===== config.mk =====
export PLATFORM = ihp-sg13g2
export DESIGN_NAME = pwm_fade_ctrl
export DESIGN_NICKNAME = d
export VERILOG_FILES = /design/src/rtl/pwm_fade_ctrl_pkg.sv /design/src/rtl/pwm_fade_ctrl_period_timer.sv /design/src/rtl/pwm_fade_ctrl.sv
export SDC_FILE = /design/constraint.sdc
export NUM_CORES = 1
export LEC_CHECK = 0
export BUFFER_PORTS_ARGS = -buffer_cell sg13g2_buf_2
export CAP_MARGIN = 25
export CORE_MARGIN = 20
export CORE_UTILIZATION = 45
export DETAILED_ROUTE_END_ITERATION = 10
export SLEW_MARGIN = 20
export SYNTH_ARGS = -nofsm -noshare
export SYNTH_HDL_FRONTEND = slang
export SYNTH_SLANG_ARGS = --single-unit

===== constraint.sdc =====
create_clock -name clk -period 4.6 [get_ports clk]
set_input_delay 0.46 -clock clk [delete_from_list [all_inputs] [get_ports clk]]
set_output_delay 0.46 -clock clk [all_outputs]
set_load 0.02 [all_outputs]

===== src/rtl/pwm_fade_ctrl_pkg.sv =====
// Shared types for the backlight fade sequencer.
package pwm_fade_ctrl_pkg;

  typedef logic [15:0] byte2_t;

  typedef enum logic {
    FADE_IDLE = 1'b0,
    FADE_RAMP = 1'b1
  } fade_state_t;

endpackage


===== src/rtl/pwm_fade_ctrl_period_timer.sv =====
// Free-running PWM period counter; period_tick is high on the last cycle of every period.
module pwm_period_timer
  import pwm_fade_ctrl_pkg::*;
#(
  parameter int unsigned PERIOD = 1000
) (
  input  logic clk,
  input  logic rst,
  output logic period_tick
);

  localparam byte2_t LAST = byte2_t'(PERIOD - 1);

  byte2_t cnt_q, cnt_d;
  logic   tick_q;

  always_comb begin
    cnt_d = (cnt_q == LAST) ? '0 : cnt_q + 16'd1;
  end

  // Tick is registered from the next count so it lines up with count == PERIOD-1.
  always_ff @(posedge clk) begin
    if (rst) begin
      cnt_q  <= '0;
      tick_q <= 1'b0;
    end else begin
      cnt_q  <= cnt_d;
      tick_q <= (cnt_d == LAST);
    end
  end

  assign period_tick = tick_q;

endmodule


===== src/rtl/pwm_fade_ctrl.sv =====
// Fade sequencer: ramps the PWM high time toward a commanded target, one step every
// STEP_PERIODS period boundaries, keeping t_high + t_low == PERIOD.
module pwm_fade_ctrl
  import pwm_fade_ctrl_pkg::*;
#(
  parameter int unsigned PERIOD       = 1000,
  parameter int unsigned STEP_PERIODS = 4
) (
  input  logic   clk,
  input  logic   rst,
  input  logic   cmd_valid,
  output logic   cmd_ready,
  input  byte2_t cmd_target,
  input  byte2_t cmd_step,
  output byte2_t t_high,
  output byte2_t t_low,
  output logic   period_tick,
  output logic   busy,
  output logic   done
);

  if (PERIOD < 2 || PERIOD > 65535) begin : g_bad_period
    $error("pwm_fade_ctrl: PERIOD must be in 2..65535");
  end
  if (STEP_PERIODS < 1) begin : g_bad_step
    $error("pwm_fade_ctrl: STEP_PERIODS must be >= 1");
  end

  localparam byte2_t TMAX = byte2_t'(PERIOD - 1);
  localparam byte2_t TPER = byte2_t'(PERIOD);
  localparam byte2_t HALF = byte2_t'(PERIOD / 2);
  localparam int     SCW  = (STEP_PERIODS > 1) ? $clog2(STEP_PERIODS) : 1;
  localparam logic [SCW-1:0] SC_LAST = SCW'(STEP_PERIODS - 1);

  // Keeps both PWM phases at least one cycle long.
  function automatic byte2_t clamp_tgt(input byte2_t v);
    if (v == '0)       return byte2_t'(1);
    else if (v > TMAX) return TMAX;
    else               return v;
  endfunction

  // One saturating step toward tgt, evaluated in 17 bits so nothing wraps.
  function automatic byte2_t step_toward(input byte2_t cur, input byte2_t tgt, input byte2_t stp);
    logic [16:0] sum;
    if (cur < tgt) begin
      sum = {1'b0, cur} + {1'b0, stp};
      return (sum >= {1'b0, tgt}) ? tgt : sum[15:0];
    end else begin
      sum = {1'b0, tgt} + {1'b0, stp};
      return ({1'b0, cur} <= sum) ? tgt : cur - stp;
    end
  endfunction

  fade_state_t     state_q, state_d;
  byte2_t          tgt_q, tgt_d;
  byte2_t          stp_q, stp_d;
  byte2_t          th_q, th_d;
  byte2_t          tl_q, tl_d;
  logic [SCW-1:0]  scnt_q, scnt_d;
  logic            done_q, done_d;
  logic            tick;
  byte2_t          tgt_in;
  byte2_t          th_step;

  pwm_period_timer #(.PERIOD(PERIOD)) u_timer (
    .clk         (clk),
    .rst         (rst),
    .period_tick (tick)
  );

  assign tgt_in  = clamp_tgt(cmd_target);
  assign th_step = step_toward(th_q, tgt_q, stp_q);

  always_comb begin
    state_d = state_q;
    tgt_d   = tgt_q;
    stp_d   = stp_q;
    th_d    = th_q;
    tl_d    = tl_q;
    scnt_d  = scnt_q;
    done_d  = 1'b0;
    case (state_q)
      FADE_IDLE: begin
        if (cmd_valid) begin
          tgt_d   = tgt_in;
          stp_d   = (cmd_step == '0) ? byte2_t'(1) : cmd_step;
          scnt_d  = '0;
          state_d = FADE_RAMP;
          done_d  = (tgt_in == th_q);
        end
      end
      FADE_RAMP: begin
        // The done cycle is the last RAMP cycle; no further stepping happens in it.
        if (done_q) begin
          state_d = FADE_IDLE;
        end else if (tick) begin
          if (scnt_q == SC_LAST) begin
            scnt_d = '0;
            th_d   = th_step;
            tl_d   = TPER - th_step;
            done_d = (th_step == tgt_q);
          end else begin
            scnt_d = scnt_q + 1'b1;
          end
        end
      end
      default: state_d = FADE_IDLE;
    endcase
  end

  always_ff @(posedge clk) begin
    if (rst) begin
      state_q <= FADE_IDLE;
      tgt_q   <= '0;
      stp_q   <= '0;
      th_q    <= HALF;
      tl_q    <= TPER - HALF;
      scnt_q  <= '0;
      done_q  <= 1'b0;
    end else begin
      state_q <= state_d;
      tgt_q   <= tgt_d;
      stp_q   <= stp_d;
      th_q    <= th_d;
      tl_q    <= tl_d;
      scnt_q  <= scnt_d;
      done_q  <= done_d;
    end
  end

  assign cmd_ready   = (state_q == FADE_IDLE);
  assign busy        = (state_q == FADE_RAMP);
  assign done        = done_q;
  assign t_high      = th_q;
  assign t_low       = tl_q;
  assign period_tick = tick;

endmodule


Word level (Yosys, flattened, before mapping) --
Index checks and enable logic that the tools add are counted.
Word-level totals: register bits after elaboration 85, input bits 35, output and inout port bits 36, word-level logic and storage cells 54
Cells by class: add/sub/neg operators 6, order comparisons 4, eq/ne operators 8, muxes and demuxes 20, bitwise operators 2, reductions and logical operators 5
Operators by type and width (count):
- 16-bit 2-to-1 mux | 7
- 16-bit by 16-bit adder with 17-bit output | 2
- 16-bit by 10-bit == test with 1-bit output (second input constant) | 2
- 16-bit == test | 2
- 16-bit zero test | 2
- 17-bit by 16-bit greater-or-equal comparator with 1-bit output | 1
- 16-bit by 17-bit less-or-equal comparator with 1-bit output | 1
- 16-bit by 1-bit adder with 16-bit output (second input constant) | 1
- 16-bit by 10-bit > comparator with 1-bit output (second input constant) | 1
- 16-bit < comparator | 1
- 10-bit by 16-bit subtractor with 16-bit output (first input constant) | 1
- 16-bit subtractor | 1
- 2-bit 2-to-1 mux | 4
- 1-bit 2-to-1 mux | 6
- 2-bit != test (second input constant) | 2
- 1-bit one-hot mux with 2 select lines | 2
- 2-bit one-hot mux with 2 select lines | 1
- 4-bit AND reduction | 1
- 3-bit AND reduction | 1
- 2-bit by 1-bit adder with 2-bit output (second input constant) | 1
- 2-bit == test (second input constant) | 1
- 2-bit by 1-bit != test with 1-bit output (second input constant) | 1
- 1-bit inverter | 2
- 2-bit AND reduction | 1

Longest topological paths before layout --
Gate-level depths: netlist of the first run.
depth in word-level cells 9, gate-level depth with buffers 24, depth with buffers taken out 18

Modules after synthesis --
A second synthesis of the first run with hierarchy kept.
Unflattened totals: cell total of the unflattened synthesis 1218, area, all modules 14877.1 um2
By module, submodules not included:
- pwm_fade_ctrl | times used 1, cells each 1126, area an instance 13278.7 um2, seq. area each 2988.3 um2
- pwm_period_timer | times used 1, cells each 92, area an instance 1598.4 um2, seq. area each 832.8 um2

Least setup slack after synthesis of the first run --
OpenSTA, ideal clock, no wires.
path kind register to register, start point register th_q[0], in the netlist t_high[0], end point register tl_q[13], in the netlist t_low[13], setup time 0.124 ns, data arrival time 2.990 ns, data required time 4.476 ns, path slack 1.486 ns, stages on the path, launching flop included 24, path buffers 5, clock period less this slack 3.114 ns, path through dfrbpq_1 buf_4 and2_1 a221oi_1 buf_2 o21ai_1 a221oi_1 nand2b_1 a221oi_1 xor2_1 a22oi_1 a221oi_1 or2_1 a221oi_1 buf_4 a221oi_1 buf_2 or4_1 a221oi_1 buf_4 nor2_2 or3_1 a21o_1 a21oi_2
On the way: word-level cells in the longest chain between the ends 5, elaborated cells on any way between the ends 9, classes of those cells add/sub (3); order compare (3); mux (3)
RTL lines:
- start, declared | line pwm_fade_ctrl.sv:57 | byte2_t th_q, th_d;
- start signal, assigned | line pwm_fade_ctrl.sv:124 | th_q <= th_d;
- 16-bit by 16-bit adder with 17-bit output | line pwm_fade_ctrl.sv:46 | sum = {1'b0, cur} + {1'b0, stp};
- 17-bit by 16-bit greater-or-equal comparator with 1-bit output | line pwm_fade_ctrl.sv:47 | return (sum >= {1'b0, tgt}) ? tgt : sum[15:0];
- 16-bit 2-to-1 mux | line pwm_fade_ctrl.sv:47
- 16-bit 2-to-1 mux * | line pwm_fade_ctrl.sv:45 | if (cur < tgt) begin
- 10-bit by 16-bit subtractor with 16-bit output * | line pwm_fade_ctrl.sv:100 | tl_d = TPER - th_step;
- end signal, assigned | line pwm_fade_ctrl.sv:117 | tl_q <= TPER - HALF;
- end signal, assigned | line pwm_fade_ctrl.sv:125 | tl_q <= tl_d;
- end, declared | line pwm_fade_ctrl.sv:58 | byte2_t tl_q, tl_d;
Every way passes the cells marked *; elsewhere a longest branch is shown, timed or not. A chain may end at the register's enable or synchronous reset.

Worst setup path after layout of the first run --
start point register stp_q[1], end point register tl_q[13], in the netlist t_low[13]
On the way: word-level cells in the longest chain between the ends 5, elaborated cells on any way between the ends 9, classes of those cells add/sub (4); order compare (2); mux (3)
RTL lines:
- start, declared | line pwm_fade_ctrl.sv:56 | byte2_t stp_q, stp_d;
- start signal, assigned | line pwm_fade_ctrl.sv:123 | stp_q <= stp_d;
- 16-bit by 16-bit adder with 17-bit output, on equally long branches | line pwm_fade_ctrl.sv:49, pwm_fade_ctrl.sv:46
- 16-bit by 17-bit less-or-equal comparator with 1-bit output / 17-bit by 16-bit greater-or-equal comparator with 1-bit output (equally long branches) | line pwm_fade_ctrl.sv:50, pwm_fade_ctrl.sv:47
- 16-bit 2-to-1 mux, on equally long branches | line pwm_fade_ctrl.sv:50, pwm_fade_ctrl.sv:47
- 16-bit 2-to-1 mux * | line pwm_fade_ctrl.sv:45
- 10-bit by 16-bit subtractor with 16-bit output * | line pwm_fade_ctrl.sv:100
Marks and branches as above.

==> results of run 1 <==
[critical path, stage by stage, from the launching register on]
cell and delay [ns]:
dfrbpq_1 0.21, buf_1 0.15, a22oi_1 0.26, nor3_2 0.08, o21ai_1 0.31, a21oi_1 0.13, or4_1 0.22, o21ai_1 0.34
nand3_1 0.26, nand4_1 0.10, nand3b_1 0.10, o21ai_1 0.22, a21o_1 0.24, a221oi_1 0.22, or4_1 0.27, a221oi_1 0.34
buf_1 0.24, nor2_2 0.09, or3_1 0.15, a21o_1 0.12, a21oi_2 0.06
[routing by layer]
metal | vias to the layer above | global-route usage | share of wire
Metal5 | - | 0 | 0.00052
Metal2 | 3355 | 0.214 | 0.50
Metal3 | 192 | 0.159 | 0.47
Metal4 | 8 | 0 | 0.031
Metal1 | 3874 | - | -
[final cells by class]
class	count	area [um^2]	share of cell area
Inverter	41	225	0.0152
Sequential cell	78	3820	0.258
Clock inverter	2	10.9	0.000735
Tie cell	78	566	0.0382
Timing Repair Buffer	151	1220	0.0827
Clock buffer	17	749	0.0506
Multi-Input combinational cell	837	8220	0.555
[power groups by stage]
stage	sequential (uW)	clock (uW)	combinational [uW]
global placement	944	0	344
detailed placement	944	0	346
floorplan	933	0	285
CTS	936	768	350
finish	936	757	358
global route	937	795	397
[path summary, 6_finish.rpt]
| kind | to | depth (start not counted) | slack, ns |
|---|---|---|---|
| setup reg to reg | t_low[13] | 20 | 0.37 |
| hold / removal | t_low[10] | 2 | 0.30 |
| hold reg to reg | t_low[10] | 2 | 0.30 |
| setup / recovery | t_low[13] | 20 | 0.37 |
[cell families (layout without fill, tap and decap cells)]
family          Yosys count  count (layout)  synth area share
simple gates            501             501             0.327
compound gates          235             235             0.185
buf+inv                 134             211            0.0823
xor+xnor                 91              91             0.101
flops                    78              78             0.291
mux                      10              10            0.0141
other cells               1              78          0.000553
[stage by stage]
stage,instance area [um^2],utilization,power (uW),instances
global placement,14000,0.495,1290,1181
finish,14800,0.523,2050,1204
global route,14800,0.523,2130,1204
detailed placement,14000,0.495,1290,1181
CTS,14800,0.522,2050,1200
floorplan,13700,-,1220,1127
[state kept, by name, summed over array words and instances, names as in the netlist]
| register | cells |
|---|---|
| u_timer.period_tick | 1 |
| t_low | 15 |
| tgt_q | 10 |
| stp_q | 16 |
| scnt_q | 2 |
| done | 1 |
| u_timer.cnt_q | 16 |
| busy | 1 |
| t_high | 16 |
[synth_stat cells, drive strengths merged (16+ instances only)]
master and n:
nor2 128, nand2 125, a21oi 93, buf 93, dfrbpq 78, o21ai 67
xnor2 62, nor3 46, inv 41, nand3 38, a221oi 32, or2 30
xor2 29, nand2b 26, a22oi 23, nor2b 23, nor4 21, a21o 20
and2 20, nand4 16
[repair_timing]
action / CTS / global route
hold buffers: 0 / 0
setup buffers: 0 / 4
endpoints found under the setup margin: 0 / 7
==> reports/qor.yml, run 1 <==
drt_iter0_drc: 468
cp.required_ns: 4.78
slew_violations: 0
synth_top_area_frac: 0.291
core_region_area_um2: 28300
crit_start: "stp_q[1]"
fin_ws_ns: 0.370
ctsResizeCount: 0
setup_tns_ns: 0
finClkSkew_ns: 0.0125
yosysSeqAreaShare: 0.291
routed-wl-metal3_mm: 14.4
globalRoute.totalOverflow: 0
hold_viol_final: 0
path_clk_slew_ns: 0.03
synth.distinct_cells: 35
synth_area_leaders: "dfrbpq_1, nor2_1, nand2_1, xnor2_1, a21oi_1"
first_global_vias: 7365
start_kind: "register"
insertedDiodeCount: 0
antenna_found_initial: 0
cts_tree: "done"
hold_start: "t_low[10]"
clock_path_buffers: 2
drv_cap: 0
cts_buffers: 17
vdd_drop_max_uv: 6380
swShare: 0.229
yosysTopAreaCell: "dfrbpq_1"
power_density_nw_per_um2: 138
r2r_start: "stp_q[1]"
dp_slack_ns: 0.303
max_slew_margin: 0.802
syn_area_um2: 13100
yosys_warnings: 1
synth_ff_type: "dfrbpq_1"
min_path_type: "register to register"
nets: 1239
die_w_um: 211
p_int_uw: 1580
die_h_um: 211
layout_commonest_cell: "nor2_1"
drt.antenna.violating_nets: 0
grt_pass1_wl_mm: 47.7
layout_min_cycle_time_ns: 4.23
wl_metal4_um: 941
power.leakage_uw: 0.897
violations: "max-fanout violations"
nWellTaps: 0
vias_per_cell: 6.17
endpoint_kind: "register"
rows: 44
num_vias: 7429
grt_max_degree: 17
clock_latency_ns: 0.30
critPathMaxFanout: 8
dp_hpwl_mm: 25.1
p_switching_uw: 470
crit_type: "register to register"
cts-root-buf: "buf_8"
wl_metal2_mm: 15.2
report.final.setup_viol: 0
wire_per_inst_um: 25.4
drc: 0
holdWs_ns: 0.296
gp_congestion: 0.532
syn_area_per_cell_um2: 12.5
crit_arrival_ns: 4.41
dieArea_um2: 44400
ios: 71
clock-sinks: 78
finalCritPeriodShare: 0.920
h-tree-depth: 4
p_comb_frac: 0.175
timing.fmax_ghz: 0.236
drv_fanout: 1
pwr-share-clk: 0.369
initial_core_util: 0.463
gr-usage-all-layers: 0.0918
worst_pin_slew_ns: 0.497
synth_seq_cells: 78
p_seq_frac: 0.456
outcome: "complete, but fails checks"
firstDrtPassIters: 5
io_buffer_count: 70
rsz0062_at_grt: "false"
syn_to_final_growth_pct: 12.9
drive_gt1_frac: 0.0797
nFillCells: 1732
final_cell_mix: "nor2_1, nand2_1, a21oi_1"
syn_inst: 1050
wirelength_mm: 30.6
Note: power is estimated with default switching activity, not from simulation.
==> run 2: changes to the inputs <==
- SYNTH_HIERARCHICAL: not set -> 1
- clock period: 4.6 -> 4.5 ns (I/O delays scaled with it)
==> run 2 against run 1 <==
Against the previous run: final area is 9.4% higher; the flow still finishes with violations (max-fanout violations); cell count grew 13%; combinational power rose by 3%; power increased by 3.0%; maximum frequency rose by 3.1%; largest cell class unchanged; wire length grew 19%; global-route usage rose by 0.69 points; via count increased by 19%; largest power group unchanged; synthesized cell count rose by 16%; hold slack improved by 0.0060 ns; first-iteration DRC count grew 27%; utilization shrank 2.0 points.
==> reports/qor.yml, run 2 <==
drv_fanout: 1  # unchanged
grtUsagemetal2: 0.237  # was 0.214
hold_start: "t_low[3]"  # was t_low[10]
min_path_type: "register to register"  # unchanged
syn_area_um2: 14900  # was 13100 um^2
syn_area_per_cell_um2: 12.2  # was 12.5 um^2
drc: 0  # unchanged
synth_most_common_cell: "nand2_1"  # was nor2_1
num_vias: 8863  # was 7429
final_cell_mix: "nand2_1, nor2_1, a21oi_1"  # was nor2_1, nand2_1, a21oi_1
hold_viol_final: 0  # unchanged
worst_pin_slew_ns: 0.532  # was 0.497 ns
insertedDiodeCount: 0  # unchanged
cts_tree: "done"  # unchanged
gr-usage-all-layers: 0.0987  # was 0.0918
h-tree-depth: 4  # unchanged
syn_inst: 1218  # was 1050
core_region_area_um2: 32200  # was 28300 um^2
grtUsagemetal3: 0.163  # was 0.159
grt_max_degree: 17  # unchanged
grt_pass1_wl_mm: 56.5  # was 47.7 mm
start_kind: "register"  # unchanged
firstDrtPassIters: 4  # was 5
max_slew_margin: 0.788  # was 0.802
crit_start: "stp_q[0]"  # was stp_q[1]
rows: 47  # was 44
power_density_nw_per_um2: 130  # was 138 nW/um^2
dieArea_um2: 49200  # was 44400 um^2
initial_core_util: 0.462  # was 0.463
finish.utilization: 0.503  # was 0.523
yosys_warnings: 4  # was 1
syn_to_final_growth_pct: 8.98  # was 12.9%
crit_arrival_ns: 4.25  # was 4.41 ns
nWellTaps: 0  # unchanged
cp.required_ns: 4.65  # was 4.78 ns
wire_per_inst_um: 26.9  # was 25.4 um
ios: 71  # unchanged
timing.fmax_ghz: 0.244  # was 0.236 GHz
layout_min_cycle_time_ns: 4.10  # was 4.23 ns
yosysTopAreaCell: "dfrbpq_1"  # unchanged
crit_type: "register to register"  # unchanged
report.final.setup_viol: 0  # unchanged
vias_per_cell: 6.54  # was 6.17
synth_top_area_frac: 0.257  # was 0.291
synthTopCellsByCount: "nand2_1, nor2_1, a21oi_1"  # was nor2_1, nand2_1, a21oi_1
power.leakage_uw: 1.06  # was 0.897 uW
synth_area_leaders: "dfrbpq_1, nand2_1, nor2_1, a21oi_1, o21ai_1"  # was dfrbpq_1, nor2_1, nand2_1, xnor2_1, a21oi_1
clock_path_buffers: 2  # unchanged
synth_ff_type: "dfrbpq_1"  # unchanged
wirelength_mm: 36.5  # was 30.6 mm
synth.distinct_cells: 38  # was 35
yosysSeqAreaShare: 0.257  # was 0.291
cts_buffers: 17  # unchanged
synth_seq_cells: 78  # unchanged
violations: "max-fanout violations"  # unchanged
drt_iter0_drc: 593  # was 468
nets: 1390  # was 1239
cts_hold_buf: 0  # unchanged
drive_gt1_frac: 0.0790  # was 0.0797
finClkSkew_ns: 0.00906  # was 0.0125 ns
drt.antenna.violating_nets: 0  # unchanged
globalRoute.totalOverflow: 0  # unchanged
gr-usage-metal4: 0.00253  # was 0
layout_commonest_cell: "nand2_1"  # was nor2_1
antenna_found_initial: 0  # unchanged
endpoint_kind: "register"  # unchanged
cts_setup_buffers: 0  # unchanged
clock-sinks: 78  # unchanged
critPathMaxFanout: 8  # unchanged
cts-root-buf: "buf_8"  # unchanged
vdd_drop_max_uv: 3900  # was 6380 uV
clock_latency_ns: 0.30  # about the same
path_clk_slew_ns: 0.03  # about the same
first_global_vias: 8803  # was 7365
ctsResizeCount: 0  # unchanged
rsz0062_at_grt: "false"  # unchanged
busiest_layer: "Metal2"  # unchanged
die_h_um: 222  # was 211 um
io_buffer_count: 70  # unchanged
die_w_um: 222  # was 211 um
slew_violations: 0  # unchanged
r2r_start: "stp_q[0]"  # was stp_q[1]
gp_congestion: 0.549  # was 0.532
finalCritPeriodShare: 0.912  # was 0.920
setup_tns_ns: 0  # unchanged
drv_cap: 0  # unchanged
outcome: "complete, but fails checks"  # unchanged
dp_hpwl_mm: 29.6  # was 25.1 mm
==> run 2: final cells by class <==
class                      instances  area [um^2]
fill                            2015        16000
multi-input combinational        972         9520
timing repair buffer             154         1250
inverter                          54          296
tie                               78          566
clock inverter                     2         10.9
sequential                        78         3820
clock buffer                      17          749
==> run 2: report_power, final <==
group          total, uW  switching [uW]  internal, uW
combinational        370             234           135
clock                782             249           533
sequential           960            18.6           942
==> run 2: final timing paths <==
check	cells after the start	slack, ns	to
min	2	0.30	t_low[3]
max reg2reg	18	0.40	t_low[13]
min reg2reg	2	0.30	t_low[3]
max	18	0.40	t_low[13]
==> run 2: kinds of logic (layout without fill, tap and decap cells) <==
group	count (synthesis)	after routing	synth area share
AOI/OAI and AO/OA	284	284	0.198
DFF	78	78	0.257
buffers and inverters	166	227	0.102
other	2	78	0.000976
and+or+nand+nor	604	604	0.356
xor gates and xnor gates	70	70	0.0683
muxes	14	14	0.0173
==> run 2: critical path, cell delays in order (launching register included) <==
cell and delay [ns]:
dfrbpq_1 0.26, a22oi_1 0.14, o21ai_1 0.26, a21oi_2 0.16
a221oi_1 0.40, nand4_1 0.45, a21oi_2 0.17, mux2_2 0.14
nand4_1 0.13, a221oi_1 0.22, a221oi_1 0.21, buf_1 0.19
a221oi_1 0.18, buf_1 0.16, nand2b_1 0.13, nor4_2 0.34
a21oi_1 0.18, nand2b_1 0.12, a221oi_1 0.13
==> run 2: per-stage QoR <==
step	instance area, um^2	worst slack, ns	total power [uW]	hold slack (ns)	instances
after floorplan	15400	1.49	1260	0.290	1294
after global placement	15500	0.673	1330	0.288	1336
after detailed placement	15500	0.481	1330	0.288	1336
after CTS	16200	0.488	2120	0.277	1355
after global routing	16200	0.0301	2190	0.280	1355
final	16200	0.397	2110	0.302	1355
==> run 2: per-layer routing <==
metal	vias up	part of all wire	wire length [um]
Metal1	4475	-	-
Metal2	4130	0.50	18100
Metal3	256	0.46	16800
Metal4	2	0.045	1630
Metal5	-	0.00014	5
==> run 3: changes to the inputs <==
- REMOVE_ABC_BUFFERS: not set -> 1
==> run 3 against run 2 <==
Against the previous run: the flow still finishes with violations (max-fanout violations); sequential share of layout area fell by 0.087 points; hold slack improved by 0.0051 ns; highest routed layer unchanged; setup slack improved by 0.0065 ns; maximum frequency rose by 0.16%; power rose by 0.11%; critical endpoint unchanged; register-to-register slack barely moved; non-clock buffer count rose by 8.
==> reports/qor.yml, run 3 (same netlist as run 2, synthesis figures left out) <==
core_region_area_um2: 32200  # unchanged
layout_min_cycle_time_ns: 4.10  # about the same
clock_latency_ns: 0.30  # about the same
insertedDiodeCount: 0  # unchanged
io_buffer_count: 70  # unchanged
syn_to_final_growth_pct: 9.38  # was 8.98%
crit_type: "register to register"  # unchanged
ctsResizeCount: 0  # unchanged
report.final.setup_viol: 0  # unchanged
gr-usage-all-layers: 0.101  # was 0.0987
power_density_nw_per_um2: 130  # about the same
place_area_um2: 15500  # about the same
power.leakage_uw: 1.05  # was 1.06 uW
critPathMaxFanout: 8  # unchanged
gp_congestion: 0.523  # was 0.549
cp_common_cell: "a221oi_1"  # unchanged
routed-wl-metal3_mm: 17.2  # was 16.8 mm
timing.fmax_ghz: 0.244  # about the same
final_cell_mix: "nand2_1, nor2_1, a21oi_1"  # unchanged
first_global_vias: 8737  # was 8803
worst_pin_slew_ns: 0.509  # was 0.532 ns
dp_hpwl_mm: 30.2  # was 29.6 mm
drt_iter0_drc: 652  # was 593
max_slew_margin: 0.797  # was 0.788
firstDrtPassIters: 4  # unchanged
rows: 47  # unchanged
vdd_drop_max_uv: 2920  # was 3900 uV
h-tree-depth: 4  # unchanged
die_h_um: 222  # unchanged
crit_chain: "a22oi_1 > o21ai_1 > a21oi_2 > a221oi_1 > buf_2 > buf_1 > nand4_1 > buf_2 > a21oi_2 > mux2_2 > nand4_1 > a221oi_1 > a221oi_1 > buf_1 > a221oi_1 > nand2b_1 > nor4_2 > a21oi_1 > nand2b_1 > a221oi_1"  # was a22oi_1 > o21ai_1 > a21oi_2 > a221oi_1 > nand4_1 > a21oi_2 > mux2_2 > nand4_1 > a221oi_1 > a221oi_1 > buf_1 > a221oi_1 > buf_1 > nand2b_1 > nor4_2 > a21oi_1 > nand2b_1 > a221oi_1
cp.required_ns: 4.67  # was 4.65 ns
drt.antenna.violating_nets: 0  # unchanged
min_path_type: "register to register"  # unchanged
violations: "max-fanout violations"  # unchanged
drive_gt1_frac: 0.0792  # was 0.0790
globalRoute.totalOverflow: 0  # unchanged
clock_path_buffers: 2  # unchanged
cts-root-buf: "buf_8"  # unchanged
wirelength_mm: 37.3  # was 36.5 mm
finalCritPeriodShare: 0.910  # was 0.912
drv_fanout: 1  # unchanged
start_kind: "register"  # unchanged
ios: 71  # unchanged
endpoint_kind: "register"  # unchanged
nets: 1398  # was 1390
rsz0062_at_grt: "false"  # unchanged
num_vias: 8951  # was 8863
finClkSkew_ns: 0.0129  # was 0.00906 ns
vias_per_cell: 6.57  # was 6.54
placedCellCount: 1340  # was 1336
drv_cap: 0  # unchanged
nFillCells: 1992  # was 2015
setup_tns_ns: 0  # unchanged
hold_viol_final: 0  # unchanged
antenna_found_initial: 0  # unchanged
fin_cells: 1363  # was 1355
die_w_um: 222  # unchanged
outcome: "complete, but fails checks"  # unchanged
clock-sinks: 78  # unchanged
wl_metal2_mm: 18.3  # was 18.1 mm
crit_buf_inv: 4  # was 2
final_area_um2: 16300  # was 16200 um^2
layout_commonest_cell: "nand2_1"  # unchanged
path_clk_slew_ns: 0.03  # about the same
cts_tree: "done"  # unchanged
initial_core_util: 0.462  # unchanged
slew_violations: 0  # unchanged
crit_arrival_ns: 4.26  # was 4.25 ns
drc: 0  # unchanged
wl_metal4_mm: 1.79  # was 1.63 mm
nWellTaps: 0  # unchanged
slowest_delay_ns: 0.38  # was 0.45 ns
grt_max_degree: 17  # unchanged
slowest_stage: "a221oi_1"  # was nand4_1
wire_per_inst_um: 27.4  # was 26.9 um
dieArea_um2: 49200  # unchanged
crit_family: "compound AO/OA/AOI/OAI gates"  # unchanged
grt_pass1_wl_mm: 57.6  # was 56.5 mm
cts_buffers: 17  # unchanged
run 3: cell types whose count changed in the layout (fill, tap and decap cells not counted):
cell,before,now
buf_2,71,72
buf_1,83,90
run 3: final timing paths:
kind / from / endpoint / slack [ns] / depth (start not counted)
worst max-delay path: stp_q[0] / t_low[13] / 0.40 / 20
worst max register to register: stp_q[0] / t_low[13] / 0.40 / 20
worst min register to register: t_low[1] / t_low[1] / 0.31 / 2
worst min-delay path: t_low[1] / t_low[1] / 0.31 / 2
run 3: metal layers:
| metal | GRT usage | share of wire | vias up |
|---|---|---|---|
| Metal5 | 0 | 0.00035 | - |
| Metal4 | 0.000632 | 0.048 | 8 |
| Metal3 | 0.168 | 0.46 | 318 |
| Metal2 | 0.241 | 0.49 | 4127 |
| Metal1 | - | - | 4498 |
run 3: cell type report:
cell class	instances	area, um^2	area share
Sequential cell	78	3820	0.235
Multi-Input combinational cell	972	9520	0.585
Clock inverter	2	10.9	0.000669
Timing Repair Buffer	162	1310	0.0803
Inverter	54	296	0.0182
Clock buffer	17	749	0.0460
Tie cell	78	566	0.0348
run 3: power breakdown:
group	switching (uW)	internal (uW)	total (uW)
Combinational	241	135	377
Sequential	16.9	942	959
Clock	246	533	780
run 3: repair_timing:
action / CTS / global route
hold buffers: 0 / 0
setup buffers: 0 / 4
setup endpoints to repair: 0 / 7
run 3: worst register-to-register path: cells and delay by family (launching register included):
| kind | cells | stage delay [ns] |
|---|---|---|
| AO/OA/AOI/OAI | 10 | 2.00 |
| buffers and inverters | 4 | 0.56 |
| flip-flops | 1 | 0.26 |
| multiplexers | 1 | 0.13 |
| AND/OR/NAND/NOR | 5 | 0.98 |
run 3: stage by stage:
| stage | hold slack (ns) | utilization | setup slack [ns] | power [uW] |
|---|---|---|---|---|
| floorplan | 0.283 | - | 0.962 | 1210 |
| global placement | 0.292 | 0.480 | 0.381 | 1330 |
| detailed placement | 0.306 | 0.480 | 0.178 | 1330 |
| CTS | 0.299 | 0.504 | 0.160 | 2120 |
| global route | 0.287 | 0.505 | 0.137 | 2190 |
| finish | 0.307 | 0.505 | 0.403 | 2110 |
